$ cat src/rtl/cpu_trace_pkg.sv
// Shared constants and entry layout for the multi-channel CPU trace buffer.
package cpu_trace_pkg;

  localparam int unsigned TRACE_PKG_W = 256;
  localparam int unsigned TRACE_GAP_W = 16;

  // Privilege level lives in package bits [254:253].
  localparam int unsigned PRV_LSB = 253;
  localparam int unsigned PRV_W   = 2;

  // FIFO entry: the package plus the number of drops that preceded it.
  typedef struct packed {
    logic [TRACE_PKG_W-1:0] pkg;
    logic [TRACE_GAP_W-1:0] gap;
  } trace_entry_t;

endpackage

$ cat src/rtl/cpu_trace_fifo.sv
// Single-channel synchronous FIFO with registered count, full and empty.
module cpu_trace_fifo #(
  parameter int unsigned W     = 8,
  parameter int unsigned DEPTH = 8
) (
  input  logic         clk_i,
  input  logic         srst_i,
  input  logic         push_i,
  input  logic [W-1:0] wdata_i,
  input  logic         pop_i,
  output logic [W-1:0] rdata_o,
  output logic         full_o,
  output logic         empty_o
);

  localparam int unsigned PTR_W = (DEPTH > 1) ? $clog2(DEPTH) : 1;
  localparam int unsigned CNT_W = $clog2(DEPTH + 1);

  logic [W-1:0]     mem_q [DEPTH];
  logic [PTR_W-1:0] wr_ptr_q, wr_ptr_d;
  logic [PTR_W-1:0] rd_ptr_q, rd_ptr_d;
  logic [CNT_W-1:0] count_q, count_d;
  logic             full_q, full_d;
  logic             empty_q, empty_d;
  logic             do_push, do_pop;

  // Next pointers and flags; a push is refused on the registered full flag.
  always_comb begin
    do_push  = push_i && !full_q;
    do_pop   = pop_i && !empty_q;
    wr_ptr_d = wr_ptr_q;
    rd_ptr_d = rd_ptr_q;
    if (do_push) wr_ptr_d = wr_ptr_q + PTR_W'(1);
    if (do_pop)  rd_ptr_d = rd_ptr_q + PTR_W'(1);
    count_d = count_q + CNT_W'(do_push) - CNT_W'(do_pop);
    full_d  = (count_d == CNT_W'(DEPTH));
    empty_d = (count_d == '0);
  end

  // Pointer and flag registers.
  always_ff @(posedge clk_i) begin
    if (srst_i) begin
      wr_ptr_q <= '0;
      rd_ptr_q <= '0;
      count_q  <= '0;
      full_q   <= 1'b0;
      empty_q  <= 1'b1;
    end else begin
      wr_ptr_q <= wr_ptr_d;
      rd_ptr_q <= rd_ptr_d;
      count_q  <= count_d;
      full_q   <= full_d;
      empty_q  <= empty_d;
    end
  end

  // Storage array; contents need no reset since pointers gate visibility.
  always_ff @(posedge clk_i) begin
    if (do_push) mem_q[wr_ptr_q] <= wdata_i;
  end

  assign rdata_o = mem_q[rd_ptr_q];
  assign full_o  = full_q;
  assign empty_o = empty_q;

endmodule

$ cat src/rtl/cpu_trace_buf.sv
// Per-hart trace capture FIFOs with drop counting and a round-robin output stage.
module cpu_trace_buf
  import cpu_trace_pkg::*;
#(
  parameter int unsigned NCH   = 2,
  parameter int unsigned DEPTH = 8,
  parameter int unsigned PKG_W = TRACE_PKG_W,
  parameter int unsigned GAP_W = TRACE_GAP_W
) (
  input  logic                     clk,
  input  logic                     srst,
  input  logic                     trace_en,
  input  logic [3:0]               prv_mask,
  input  logic [NCH-1:0]           in_valid,
  input  logic [NCH*PKG_W-1:0]     in_pkg,
  output logic                     out_valid,
  input  logic                     out_ready,
  output logic [PKG_W-1:0]         out_pkg,
  output logic [$clog2(NCH)-1:0]   out_ch,
  output logic [GAP_W-1:0]         out_gap,
  output logic [NCH-1:0]           ovf_sticky,
  input  logic                     ovf_clr
);

  localparam int unsigned CH_W  = $clog2(NCH);
  localparam int unsigned ENT_W = PKG_W + GAP_W;

  // Same layout as trace_entry_t, sized by this instance's parameters.
  typedef struct packed {
    logic [PKG_W-1:0] pkg;
    logic [GAP_W-1:0] gap;
  } entry_t;

  logic [NCH-1:0]            cap, push, drop, pop, full, empty;
  entry_t [NCH-1:0]          wdata, rdata;
  logic [NCH-1:0][GAP_W-1:0] gap_cnt_q, gap_cnt_d;
  logic [NCH-1:0]            ovf_q, ovf_d;

  logic              out_valid_q, out_valid_d;
  logic [PKG_W-1:0]  out_pkg_q, out_pkg_d;
  logic [CH_W-1:0]   out_ch_q, out_ch_d;
  logic [GAP_W-1:0]  out_gap_q, out_gap_d;
  logic [CH_W-1:0]   grant_q, grant_d;
  logic [CH_W-1:0]   sel;
  logic              found, load;
  int unsigned       idx;

  for (genvar c = 0; c < NCH; c++) begin : g_ch
    logic [PKG_W-1:0] pkg_c;
    logic [PRV_W-1:0] prv_c;

    // Capture filter, then push or drop depending on the registered full flag.
    assign pkg_c    = in_pkg[c*PKG_W +: PKG_W];
    assign prv_c    = pkg_c[PRV_LSB +: PRV_W];
    assign cap[c]   = in_valid[c] && trace_en && prv_mask[prv_c];
    assign push[c]  = cap[c] && !full[c];
    assign drop[c]  = cap[c] && full[c];
    assign wdata[c] = {pkg_c, gap_cnt_q[c]};

    cpu_trace_fifo #(
      .W     (ENT_W),
      .DEPTH (DEPTH)
    ) u_fifo (
      .clk_i   (clk),
      .srst_i  (srst),
      .push_i  (push[c]),
      .wdata_i (wdata[c]),
      .pop_i   (pop[c]),
      .rdata_o (rdata[c]),
      .full_o  (full[c]),
      .empty_o (empty[c])
    );
  end

  // Drop counters clear on a push and saturate on drops; a drop beats ovf_clr.
  always_comb begin
    gap_cnt_d = gap_cnt_q;
    for (int unsigned c = 0; c < NCH; c++) begin
      if (push[c]) begin
        gap_cnt_d[c] = '0;
      end else if (drop[c] && (gap_cnt_q[c] != '1)) begin
        gap_cnt_d[c] = gap_cnt_q[c] + GAP_W'(1);
      end
    end
    ovf_d = (ovf_clr ? '0 : ovf_q) | drop;
  end

  // Round-robin pick starting after the last grant; output loads when free or accepted.
  always_comb begin
    load        = !out_valid_q || out_ready;
    found       = 1'b0;
    sel         = grant_q;
    idx         = 0;
    pop         = '0;
    out_valid_d = out_valid_q;
    out_pkg_d   = out_pkg_q;
    out_ch_d    = out_ch_q;
    out_gap_d   = out_gap_q;
    grant_d     = grant_q;
    for (int unsigned i = 1; i <= NCH; i++) begin
      idx = 32'(grant_q) + i;
      if (idx >= NCH) idx = idx - NCH;
      if (!found && !empty[CH_W'(idx)]) begin
        found = 1'b1;
        sel   = CH_W'(idx);
      end
    end
    if (load) begin
      out_valid_d = found;
      if (found) begin
        pop[sel]  = 1'b1;
        out_pkg_d = rdata[sel].pkg;
        out_gap_d = rdata[sel].gap;
        out_ch_d  = sel;
        grant_d   = sel;
      end
    end
  end

  // Output stage, grant pointer, drop counters and sticky overflow flags.
  always_ff @(posedge clk) begin
    if (srst) begin
      out_valid_q <= 1'b0;
      out_pkg_q   <= '0;
      out_ch_q    <= '0;
      out_gap_q   <= '0;
      grant_q     <= CH_W'(NCH - 1);
      gap_cnt_q   <= '0;
      ovf_q       <= '0;
    end else begin
      out_valid_q <= out_valid_d;
      out_pkg_q   <= out_pkg_d;
      out_ch_q    <= out_ch_d;
      out_gap_q   <= out_gap_d;
      grant_q     <= grant_d;
      gap_cnt_q   <= gap_cnt_d;
      ovf_q       <= ovf_d;
    end
  end

  assign out_valid  = out_valid_q;
  assign out_pkg    = out_pkg_q;
  assign out_ch     = out_ch_q;
  assign out_gap    = out_gap_q;
  assign ovf_sticky = ovf_q;

endmodule

$ cat config.mk
export PLATFORM = ihp-sg13g2
export DESIGN_NAME = cpu_trace_buf
export DESIGN_NICKNAME = d
export VERILOG_FILES = /design/src/rtl/cpu_trace_pkg.sv /design/src/rtl/cpu_trace_fifo.sv /design/src/rtl/cpu_trace_buf.sv
export SDC_FILE = /design/constraint.sdc
export NUM_CORES = 2
export LEC_CHECK = 0
export BUFFER_PORTS_ARGS = -buffer_cell sg13g2_buf_2
export CORE_MARGIN = 25
export CORE_UTILIZATION = 60
export DETAILED_ROUTE_END_ITERATION = 16
export PLACE_DENSITY = 0.81
export SLEW_MARGIN = 20
export SYNTH_ARGS = -nofsm -noshare
export SYNTH_HDL_FRONTEND = slang
export SYNTH_MEMORY_MAX_BITS = 65536
export SYNTH_SLANG_ARGS = --single-unit
$ cat constraint.sdc
create_clock -name clk -period 2.9 [get_ports clk]
set_input_delay 0.29 -clock clk [delete_from_list [all_inputs] [get_ports clk]]
set_output_delay 0.29 -clock clk [all_outputs]
set_load 0.02 [all_outputs]
$ cat ihp-sg13g2_excerpts/config.mk
# Excerpt of ihp-sg13g2/config.mk
# The design's config.mk overrides what is set with ?=.
export DONT_USE_CELLS += \
sg13g2_lgcp_1 \
sg13g2_sighold \
sg13g2_slgcp_1 \
sg13g2_dfrbp_2
export IO_PLACER_V ?= Metal2
export IO_PLACER_H ?= Metal3
export CORE_MARGIN ?= 17.5
export PLACE_DENSITY ?= 0.65
export MIN_ROUTING_LAYER    ?= Metal2
export MAX_ROUTING_LAYER    ?= Metal5
$ cat ihp-sg13g2_excerpts/tech.lef
# Excerpt of ihp-sg13g2/lef/sg13g2_tech.lef
LAYER Metal1
  TYPE ROUTING ;
  DIRECTION HORIZONTAL ;
  PITCH 0.42 ;
  WIDTH 0.16 ;
END Metal1
LAYER Metal2
  TYPE ROUTING ;
  DIRECTION VERTICAL ;
  PITCH 0.48 ;
  WIDTH 0.20 ;
END Metal2
LAYER Metal3
  TYPE ROUTING ;
  DIRECTION HORIZONTAL ;
  PITCH 0.42 ;
  WIDTH 0.20 ;
END Metal3
LAYER Metal4
  TYPE ROUTING ;
  DIRECTION VERTICAL ;
  PITCH 0.48 ;
  WIDTH 0.20 ;
END Metal4
LAYER Metal5
  TYPE ROUTING ;
  DIRECTION HORIZONTAL ;
  PITCH 0.42 ;
  WIDTH 0.20 ;
END Metal5
# Excerpt of ihp-sg13g2/lef/sg13g2_stdcell.lef
SITE CoreSite
  CLASS CORE ;
  SIZE 0.48 BY 3.78 ;
END CoreSite
$ cat ihp-sg13g2_excerpts/setRC.tcl
# Excerpt of ihp-sg13g2/setRC.tcl
# Resistance in kohm and capacitance in pF, per um of wire. Final timing uses extracted values instead.
set_layer_rc -layer Metal2 -resistance 2.53519E-03 -capacitance 1.69121E-04
set_layer_rc -layer Metal3 -resistance 1.54329E-03 -capacitance 1.82832E-04
set_layer_rc -layer Metal4 -resistance 6.31424E-04 -capacitance 1.66454E-04
set_layer_rc -layer Metal5 -resistance 6.84051E-04 -capacitance 8.57431E-05
set_wire_rc -signal -resistance 2.07259E-03 -capacitance 1.73072E-04
set_wire_rc -clock -resistance 2.48603E-03 -capacitance 1.44812E-04
$ cat ihp-sg13g2_excerpts/cells.lib
/* An excerpt, not the whole library; the values are those that the flow read. Cells: for some kinds
   of gate, the type with the most total area after synthesis. It also covers part of the worst
   setup path after synthesis. Some of that path's arcs have their delay table, with only the index
   points near the path's slews and loads. Where several tables fit an arc's edges, the slowest sets
   its delay; tables that set no delay on this path are left out. Further tables are examples, with
   their first few index points only. Other cells, attributes and tables are omitted. */
/* ihp-sg13g2/lib/sg13g2_stdcell_typ_1p20V_25C.lib */
library (sg13g2_stdcell_typ_1p20V_25C) {
  delay_model : table_lookup;
  capacitive_load_unit (1,pf);
  leakage_power_unit : "1pW";
  time_unit : "1ns";
  voltage_unit : "1V";
  nom_temperature : 25;
  nom_voltage : 1.2;
  operating_conditions (sg13g2_stdcell_typ_1p20V_25C) {
    process : 1;
    temperature : 25;
    voltage : 1.2;
  }
  power_lut_template (POWER_7x7ds1) {
    variable_1 : input_transition_time;
    variable_2 : total_output_net_capacitance;
  }
  lu_table_template (TIMING_DELAY_7x7ds1) {
    variable_1 : input_net_transition;
    variable_2 : total_output_net_capacitance;
  }
  power_lut_template (passive_POWER_7x1ds1) {
    variable_1 : input_transition_time;
  }
  cell (sg13g2_buf_16) {
    area : 45.36;
    pin (X) {
      direction : "output";
      function : "A";
      timing () {
        related_pin : "A";
        timing_sense : positive_unate;
        timing_type : combinational;
        cell_fall (TIMING_DELAY_7x7ds1) {
          index_1 ("0.0186, 0.0966");
          index_2 ("0.001, 0.3744");
          values ( \
            "0.0631229, 0.12956", \
            "0.100157, 0.167888" \
          );
        }
      }
    }
    pin (A) {
      direction : "input";
      capacitance : 0.0170499;
    }
  }
  cell (sg13g2_buf_8) {
    area : 23.5872;
    cell_leakage_power : 692.69;
    pin (X) {
      direction : "output";
      function : "A";
      timing () {
        related_pin : "A";
        timing_sense : positive_unate;
        timing_type : combinational;
        cell_rise (TIMING_DELAY_7x7ds1) {
          index_1 ("0.0186, 0.0966, 0.174");
          index_2 ("0.001, 0.1872");
          values ( \
            "0.0558704, 0.128711", \
            "0.0936785, 0.167695", \
            "0.118276, 0.194256" \
          );
        }
      }
    }
    pin (A) {
      direction : "input";
      capacitance : 0.00856578;
    }
  }
  cell (sg13g2_dfrbpq_1) {
    area : 48.9888;
    cell_leakage_power : 510.516;
    pin (Q) {
      direction : "output";
      function : "IQ";
    }
    pin (CLK) {
      direction : "input";
      capacitance : 0.00276968;
      internal_power () {
        rise_power (passive_POWER_7x1ds1) {
          index_1 ("0.0186, 0.0966, 0.174");
          values ( \
            "0.0110468, 0.0106605, 0.0106869" \
          );
        }
      }
    }
    pin (D) {
      direction : "input";
      capacitance : 0.00141962;
    }
    pin (RESET_B) {
      direction : "input";
      capacitance : 0.00508666;
    }
    ff (IQ,IQN) {
      clear : "RESET_B'";
      clocked_on : "CLK";
      next_state : "D";
    }
  }
  cell (sg13g2_mux2_1) {
    area : 18.144;
    cell_leakage_power : 246.339;
    pin (X) {
      direction : "output";
      function : "(!S*A0)+(S*A1)";
      timing () {
        related_pin : "S";
        timing_sense : negative_unate;
        timing_type : combinational;
        when : "(A0 * !A1)";
        cell_rise (TIMING_DELAY_7x7ds1) {
          index_1 ("0.0186, 0.0966");
          index_2 ("0.001, 0.0234, 0.039");
          values ( \
            "0.115562, 0.184804, 0.228487", \
            "0.148863, 0.218209, 0.261906" \
          );
        }
      }
      internal_power () {
        related_pin : "S";
        rise_power (POWER_7x7ds1) {
          index_1 ("0.0186, 0.0966, 0.174");
          index_2 ("0.001, 0.0234");
          values ( \
            "0.00907677, 0.00945737", \
            "0.00898543, 0.00934673", \
            "0.00895423, 0.00924473" \
          );
        }
      }
    }
    pin (A0) {
      direction : "input";
      capacitance : 0.00278055;
    }
    pin (A1) {
      direction : "input";
      capacitance : 0.00288461;
    }
    pin (S) {
      direction : "input";
      capacitance : 0.00505031;
    }
  }
  cell (sg13g2_mux4_1) {
    area : 38.1024;
    pin (X) {
      direction : "output";
      function : "(A0*(!S0*!S1))+(A1*(S0*!S1))+(A2*(!S0*S1))+(A3*(S0*S1))";
      timing () {
        related_pin : "S0";
        timing_sense : negative_unate;
        timing_type : combinational;
        when : "(A2 * !A3 * S1)";
        cell_rise (TIMING_DELAY_7x7ds1) {
          index_1 ("0.0186, 0.0966");
          index_2 ("0.001, 0.0234");
          values ( \
            "0.175779, 0.256402", \
            "0.21308, 0.294029" \
          );
        }
      }
    }
    pin (A0) {
      direction : "input";
      capacitance : 0.0027824;
    }
    pin (A1) {
      direction : "input";
      capacitance : 0.00275974;
    }
    pin (A2) {
      direction : "input";
      capacitance : 0.00278105;
    }
    pin (A3) {
      direction : "input";
      capacitance : 0.00284281;
    }
    pin (S0) {
      direction : "input";
      capacitance : 0.00824878;
    }
    pin (S1) {
      direction : "input";
      capacitance : 0.00501805;
    }
  }
  cell (sg13g2_nand2_1) {
    area : 7.2576;
    cell_leakage_power : 81.2456;
    pin (Y) {
      direction : "output";
      function : "!(A*B)";
    }
    pin (A) {
      direction : "input";
      capacitance : 0.00288593;
    }
    pin (B) {
      direction : "input";
      capacitance : 0.00297812;
    }
  }
  cell (sg13g2_nand3_1) {
    area : 9.072;
    pin (Y) {
      direction : "output";
      function : "!(A*B*C)";
      timing () {
        related_pin : "B";
        timing_sense : negative_unate;
        timing_type : combinational;
        cell_fall (TIMING_DELAY_7x7ds1) {
          index_1 ("0.0186, 0.0966");
          index_2 ("0.001, 0.0234");
          values ( \
            "0.0533148, 0.188643", \
            "0.0793009, 0.223065" \
          );
        }
      }
    }
    pin (A) {
      direction : "input";
      capacitance : 0.00287977;
    }
    pin (B) {
      direction : "input";
      capacitance : 0.00300949;
    }
    pin (C) {
      direction : "input";
      capacitance : 0.00297917;
    }
  }
  cell (sg13g2_nor2_2) {
    area : 10.8864;
    pin (Y) {
      direction : "output";
      function : "!(A+B)";
      timing () {
        related_pin : "B";
        timing_sense : negative_unate;
        timing_type : combinational;
        cell_rise (TIMING_DELAY_7x7ds1) {
          index_1 ("0.0186, 0.0966, 0.174");
          index_2 ("0.001, 0.0234");
          values ( \
            "0.0310609, 0.0993172", \
            "0.0515849, 0.133242", \
            "0.062146, 0.161613" \
          );
        }
      }
    }
    pin (A) {
      direction : "input";
      capacitance : 0.00580332;
    }
    pin (B) {
      direction : "input";
      capacitance : 0.00560432;
    }
  }
}
## After elaboration in Yosys (flattened, before gate mapping)

Memory sizes are Yosys's and may differ from the RTL's. A register that Yosys moved wholly into a read port is not among the register bits.
Cells that the tools add are included.

- Add/subtract/negate cells: 14
- $lt $le $gt $ge: 8
- Equality and inequality tests: 4
- Multiplexer cells: 29
- Bitwise logic cells: 1
- Reduce and logical (&&, ||, !) cells: 28

Operator list:

| kind | number |
|---|---|
| 272-bit two-way mux | 2 |
| 16-bit by 1-bit adder with 16-bit output, second input constant | 2 |
| 16-bit != test, second input constant | 2 |
| 1-bit two-way mux | 17 |
| 1-bit logical AND | 16 |
| 3-bit by 1-bit adder with 3-bit output, second input constant | 4 |
| 3-bit two-way mux | 4 |
| 4-bit by 1-bit adder with 4-bit output | 2 |
| 4-bit equality test, second input constant | 2 |
| 4-bit zero test | 2 |
| 4-bit by 1-bit subtractor with 4-bit output | 2 |
| 1-bit zero test | 6 |
| 1-bit by 2-bit < comparator with 1-bit output, second input constant | 3 |
| 2-bit by 3-bit < comparator with 1-bit output, second input constant | 2 |
| 2-bit two-way mux | 3 |
| 1-bit binary-select mux with 2-bit select | 2 |
| 2-bit OR reduction | 2 |
| 1-bit by 2-bit adder with 3-bit output, second input constant | 1 |
| 3-bit by 2-bit >= comparator with 1-bit output, second input constant | 1 |
| 1-bit by 1-bit adder with 2-bit output, second input constant | 1 |
| 2-bit >= comparator, second input constant | 1 |
| 2-bit OR | 1 |
| 2-bit AND reduction | 1 |
| 1-bit subtractor, second input constant | 2 |
| other kinds (3) | 3 |

- Register bits: 333
- RAM bits: 4352
- Input port bits: 523
- Output and inout bits: 276
- Word-level logic and storage cells: 104
- Memories: 2

Memory list:

| name | depth | bits a word | rd ports | clocked after memory_dff | write ports | RTL line | source |
|---|---|---|---|---|---|---|---|
| g_ch[0].u_fifo.mem_q | 8 | 272 | 1 | 1 | 1 | cpu_trace_fifo.sv:19 | `logic [W-1:0] mem_q [DEPTH];` |
| g_ch[1].u_fifo.mem_q | 8 | 272 | 1 | 1 | 1 | cpu_trace_fifo.sv:19 |  |

## Logic depth before layout (Yosys ltp)

- Depth in word-level cells: 17
- Depth in mapped cells: 12
- Gate-level depth less buffers: 6

## Hierarchy

From an unflattened synthesis, not the netlist that was laid out.

- Cell total of the unflattened synthesis: 13649
- Area total of the unflattened synthesis: 402265.0 um2

Modules (own cells, without submodules):

| module | times used | cells each | area each (um2) |
|---|---|---|---|
| cpu_trace_fifo | 2 | 5955 | 186195.4 |
| cpu_trace_buf | 1 | 1739 | 29874.1 |

## Worst setup path before layout

Ideal clock, no wire load.

- Path type: input to register
- Start point: in in_pkg[254]
- End point: mem g_ch[0].u_fifo.mem_q[3][117] in the netlist's numbering
- Setup time: 0.118 ns
- Arrival time: 1.403 ns
- Required time: 2.782 ns
- Path slack: 1.379 ns
- Stages on the path: 12
- Path buffers: 7
- Path through: buf_16 -> mux4_1 -> buf_8 -> nand3_1 -> buf_4 -> nor2_2 -> nand3_1 -> buf_2 -> buf_8 -> buf_16 -> buf_16 -> mux2_1

- Word-level cells in the longest chain between the ends: 7

Ends and longest elaborated chain:

| what | RTL line | source |
|---|---|---|
| start, declared | cpu_trace_buf.sv:15 | `input logic [NCH*PKG_W-1:0] in_pkg,` |
| 1-bit binary-select mux with 2-bit select | cpu_trace_buf.sv:55 | `assign cap[c] = in_valid[c] && trace_en && prv_mask[prv_c];` |
| 1-bit two-way mux (implied by the code) | cpu_trace_buf.sv:55 |  |
| 1-bit logical AND | cpu_trace_buf.sv:55 |  |
| 1-bit logical AND | cpu_trace_buf.sv:56 | `assign push[c] = cap[c] && !full[c];` |
| 1-bit logical AND | cpu_trace_fifo.sv:29 | `do_push = push_i && !full_q;` |
| 1-bit two-way mux | cpu_trace_fifo.sv:59 | `if (do_push) mem_q[wr_ptr_q] <= wdata_i;` |
| 1-bit two-way mux (implied by the code) | cpu_trace_fifo.sv:59 |  |
| end, declared | cpu_trace_fifo.sv:19 |  |

No other way between the ends. The select of a mux whose other input is x is not followed.

## Worst setup path in the final report

- Start point: reg out_valid_q, in the netlist out_valid
- End point: reg out_pkg_q[152], in the netlist out_pkg[152]

- Word-level cells in the longest chain between the ends: 3

Ends and longest elaborated chain:

| what | RTL line | source |
|---|---|---|
| start, declared | cpu_trace_buf.sv:39 | `logic out_valid_q, out_valid_d;` |
| start signal, assigned | cpu_trace_buf.sv:131 | `out_valid_q <= out_valid_d;` |
| 1-bit zero test | cpu_trace_buf.sv:90 | `load = !out_valid_q \|\| out_ready;` |
| 1-bit logical OR | cpu_trace_buf.sv:90 |  |
| 2-bit AND reduction (no source line) | n/a |  |
| end signal, assigned | cpu_trace_buf.sv:132 | `out_pkg_q <= out_pkg_d;` |
| end, declared | cpu_trace_buf.sv:40 | `logic [PKG_W-1:0] out_pkg_q, out_pkg_d;` |

No other way between the ends.
A chain may end at the register's enable or synchronous reset.

## The excerpt's cells in the synthesized netlist

Cells by type:

| library cell | number | area of all instances (um2) |
|---|---|---|
| dfrbpq_1 | 4691 | 229806.5 |
| mux2_1 | 4841 | 87835.1 |
| mux4_1 | 1089 | 41493.5 |
| buf_8 | 268 | 6321.4 |
| nand2_1 | 625 | 4536.0 |
| buf_16 | 49 | 2222.6 |
| nand3_1 | 26 | 235.9 |
| nor2_2 | 2 | 21.8 |
| types not in the excerpt (30) | 1791 | 16693.0 |
| all cells | 13382 | 389165.8 |

## Worst setup path after synthesis, arc by arc

Ideal clock, no wire load.

- Path type: input to register
- Arrival at the input port: 0.2900 ns

Arcs:

| library cell | arc | edge in and out | slew at the input (ns) | fanout | load (pF) | cell delay (ns) |
|---|---|---|---|---|---|---|
| buf_16 | A to X | fall to fall | 0.0000 | 9 | 0.0286 | 0.0592 |
| mux4_1 | S0 to X | fall to rise | 0.0207 | 1 | 0.0087 | 0.2045 |
| buf_8 | A to X | rise to rise | 0.0570 | 5 | 0.0139 | 0.0796 |
| nand3_1 | C to Y | rise to fall | 0.0224 | 1 | 0.0036 | 0.0738 |
| buf_4 | A to X | fall to fall | 0.0593 | 3 | 0.0114 | 0.0892 |
| nor2_2 | B to Y | fall to rise | 0.0253 | 2 | 0.0062 | 0.0490 |
| nand3_1 | B to Y | rise to fall | 0.0493 | 1 | 0.0026 | 0.0733 |
| buf_2 | A to X | fall to fall | 0.0633 | 2 | 0.0120 | 0.0968 |
| buf_8 | A to X | fall to fall | 0.0329 | 7 | 0.0645 | 0.0923 |
| buf_16 | A to X | fall to fall | 0.0398 | 7 | 0.1174 | 0.0940 |
| buf_16 | A to X | fall to fall | 0.0382 | 10 | 0.0500 | 0.0812 |
| mux2_1 | S to X | fall to rise | 0.0259 | 1 | 0.0014 | 0.1200 |

- Arrival time: 1.4028 ns
- Required time: 2.7822 ns
- Path slack: 1.3794 ns

==> results.toml <==
[outcome]
outcome = "finished, violations left"
violations = "max-fanout violations"

[place]
routabilityCongestion = 0.516
dp_hpwl_mm = 569
portBuffers = 798
dpl.cell_count = 18975

[final_layout]
register_area_um2 = 230000
final_layout_size_suffix_gt1_share_pct = 10.1
multiInputGateArea_um2 = 140000
fin_nets = 20880
area_growth_pct = 21.6
layoutNonFillerInstCount = 20420
n_fill_cell = 23055

[clock_network]
cts_tree = "built"
cts_buffers = 784
postCtsSetupBuffers = 0
path_clk_slew_ps = 30
clock_path_buffers = 5
numClockSinks = 4691
root_buffer = "buf_16"
cts_max_level = 7
clk_latency_ps = 600

[power_and_ir_drop]
power_density_nw_per_um2 = 398
p_total_w = 0.188
vdd_ir_drop_max_mv = 13.3
power_leakage_nw = 14800
power_frac_comb_pct = 13.0
netSwitchingFraction_pct = 18.6
clockPowerShare_pct = 33.1
seqPwrFrac_pct = 53.9
p_sw_w = 0.0351
cellInternalPower_w = 0.153

[detailed_routing]
via_count = 123426
wl_mm = 775
postRouteAntennaNets = 0
drc = 0
firstDrtPassIters = 5
wl_per_cell_um = 38.0
vias_per_cell = 6.04
dr.first_iter.drc_count = 6690

[sta]
period_share_pct = 76.6
rsz0062_at_grt = "no"
setup_viol = 0
drv_slew = 0
clock_skew_ps = 55.4
relSlewSlack_pct = 70.8
layout_min_cycle_time_ps = 2220
drv_fanout = 5
hold_violations = 0
hold-worst-slack_ps = 201
fmax_mhz = 450
worst_pin_slew_ps = 731

[logic_synthesis]
synth.area.top_cells = "dfrbpq_1, mux2_1, mux4_1"
synth_top_area_share_pct = 59.1
synth_area_um2 = 389000
ys_warn_count = 1
ys_types = 38
synth_ff_type = "dfrbpq_1"
synth_seq_area_share_pct = 59.1
synth_top_cell_by_area = "dfrbpq_1"
ys_ff_latch = 4691
synth_area_per_cell_um2 = 29.1
synthCells = 13382

[floorplan]
n_tap_cell = 0
std_cell_rows = 212
dieArea_um2 = 732000
die_h_um = 855
start_util_pct = 60.4
io_pins = 799
fp.dieW_um = 855
core_area_um2 = 645000

[min_path]
hold_depth = 5
hold_end = "g_ch[0].u_fifo.full_o$_SDFF_PP0_"
hold_class = "in2reg"
hold_path.startpoint = "trace_en"

[global_route]
track_usage_pct = 13.1
grt_pass1_wl_mm = 1110
grt_antenna_before_repair = 63
grt-ovfl-total = 0
grt_max_degree = 17
first_global_vias = 134574

[worst_setup_path]
path_max_fanout = 8
cp-startpoint = "out_valid$_SDFFE_PP0P_"
crit_path_start_kind = "flop"
r2r_start = "out_valid$_SDFFE_PP0P_"
rr_endpoint = "out_pkg[152]$_SDFFE_PP0P_"
crit_arrival_ps = 2630
worstSetupPathType = "reg2reg"
worstSetupEndpointType = "flop"
reg2reg_depth = 9
required_ps = 3310
ff2ff_setup_slack_ps = 680

[run]
max_cap_violations = 0
-- how the worst max path moves through the flow --
| stage | end | slack (ps) | cells past startpoint |
|---|---|---|---|
| floorplan | g_ch[0].u_fifo.mem_q[3][117]$_DFFE_PP_ | 1380 | 12 |
| global placement | out_pkg[71]$_SDFFE_PP0P_ | 70 | 10 |
| detailed placement | out_pkg[76]$_SDFFE_PP0P_ | -10 | 10 |
| CTS | out_pkg[76]$_SDFFE_PP0P_ | 70 | 9 |
| global route | out_pkg[70]$_SDFFE_PP0P_ | 420 | 9 |
| finish | out_pkg[152]$_SDFFE_PP0P_ | 680 | 9 |
-- registers in the layout (all words and copies together) (netlist names), 2 cells and up, named ones only --
register              count
g_ch.u_fifo.count_q       8
g_ch.u_fifo.empty_o       2
g_ch.u_fifo.full_o        2
g_ch.u_fifo.mem_q      4352
g_ch.u_fifo.rd_ptr_q      6
g_ch.u_fifo.wr_ptr_q      6
gap_cnt_q                32
out_gap                  16
out_pkg                 256
ovf_sticky                2
-- metal layers --
layer,GRT usage [%],vias up,routed length (um)
Metal3,21.5,2052,343000
Metal4,0.460,89,19200
Metal5,0,-,663
Metal2,31.3,58010,412000
Metal1,-,63275,-
-- worst max-delay path, cell delays in order (launching register included) --
cell	delay, ps
dfrbpq_1	190
nor2b_1	320
buf_1	230
nor3_1	90
and2_1	310
buf_8	200
buf_2	160
buf_1	220
a22oi_1	180
nand2_1	140
-- cell type report --
type	instances	area share, %
flip-flops and latches	4691	48.6
tie cells	4691	7.19
inverters	18	0.0211
repair buffers	3035	6.61
diodes	11	0.0127
clock buffers	838	8.03
multi-input cells	7136	29.6
-- synthesized netlist by cell type, types with 2 or more instances --
cell type  count
mux2_1      4841
dfrbpq_1    4691
mux4_1      1089
buf_1        780
nand2_1      625
a22oi_1      273
buf_8        268
buf_2        232
buf_4        207
o21ai_1       68
nor2_1        66
buf_16        49
nand3_1       26
xnor2_1       22
xor2_1        20
nor3_1        18
inv_1         17
nand4_1       17
a21oi_1       16
nor2b_1        7
and4_1         6
a221oi_1       5
nand2b_1       4
nor4_1         4
or3_1          4
a21o_1         3
and2_1         3
and3_1         3
nand2_2        3
a21oi_2        2
nor2_2         2
nor3_2         2
nor4_2         2
or2_1          2
or4_1          2
-- cells by family (layout without fill, tap and decap cells) --
kind of cell	count (synthesis)	count (layout)	share of synthesized area, %
DFF	4691	4691	59.1
other	1	4702	0.00186
buffers and inverters	1554	3891	4.99
and+or+nand+nor	797	797	1.58
AOI/OAI and AO/OA	367	367	0.993
xor gates and xnor gates	42	42	0.157
muxes	5930	5930	33.2
-- power by group through the flow --
stage,Clock [W],Sequential (W),Combinational (W)
final,0.0623,0.102,0.0246
after global routing,0.0648,0.102,0.0264
after CTS,0.0623,0.101,0.0244
after detailed placement,0,0.102,0.0236
after global placement,0,0.102,0.0233
after floorplan,0,0.102,0.0160
-- placed cells by master (no fill, tap or decap), types with 3 or more instances in the layout --
| master | count |
|---|---|
| and4_1 | 6 |
| buf_2 | 1047 |
| xor2_1 | 20 |
| a221oi_1 | 5 |
| o21ai_1 | 68 |
| nand2b_1 | 4 |
| buf_4 | 92 |
| buf_16 | 842 |
| nor4_1 | 4 |
| nand3_1 | 26 |
| nor2b_1 | 7 |
| inv_1 | 17 |
| nor2_2 | 3 |
| buf_1 | 1226 |
| nor3_1 | 18 |
| or3_1 | 4 |
| mux4_1 | 1089 |
| mux2_1 | 4841 |
| a21oi_1 | 16 |
| xnor2_1 | 22 |
| nand2_1 | 625 |
| and2_1 | 3 |
| dlygate4sd3_1 | 596 |
| antennanp | 11 |
| tiehi | 4691 |
| a21o_1 | 3 |
| nand4_1 | 17 |
| dfrbpq_1 | 4691 |
| and3_1 | 3 |
| buf_8 | 70 |
| a22oi_1 | 273 |
| nor2_1 | 65 |
| nand2_2 | 3 |
-- through the flow --
| stage | setup WS [ps] | util [%] | instance area (um^2) | setup TNS, ps |
|---|---|---|---|---|
| detailed placement | -11.5 | 66.0 | 425000 | -22.1 |
| CTS | 71.2 | 73.2 | 472000 | 0 |
| finish | 679 | 73.4 | 473000 | 0 |
| global route | 423 | 73.4 | 473000 | 0 |
| floorplan | 1380 | - | 423000 | 0 |
| global placement | 67.8 | 66.0 | 425000 | 0 |
-- repair_timing --
action | in CTS | in global routing
endpoints found under the hold margin | 4108 | 524
gates resized for setup | 0 | 1
setup endpoints to repair | 0 | 16
hold buffers | 515 | 81
Power figures use the tool's default switching activity.
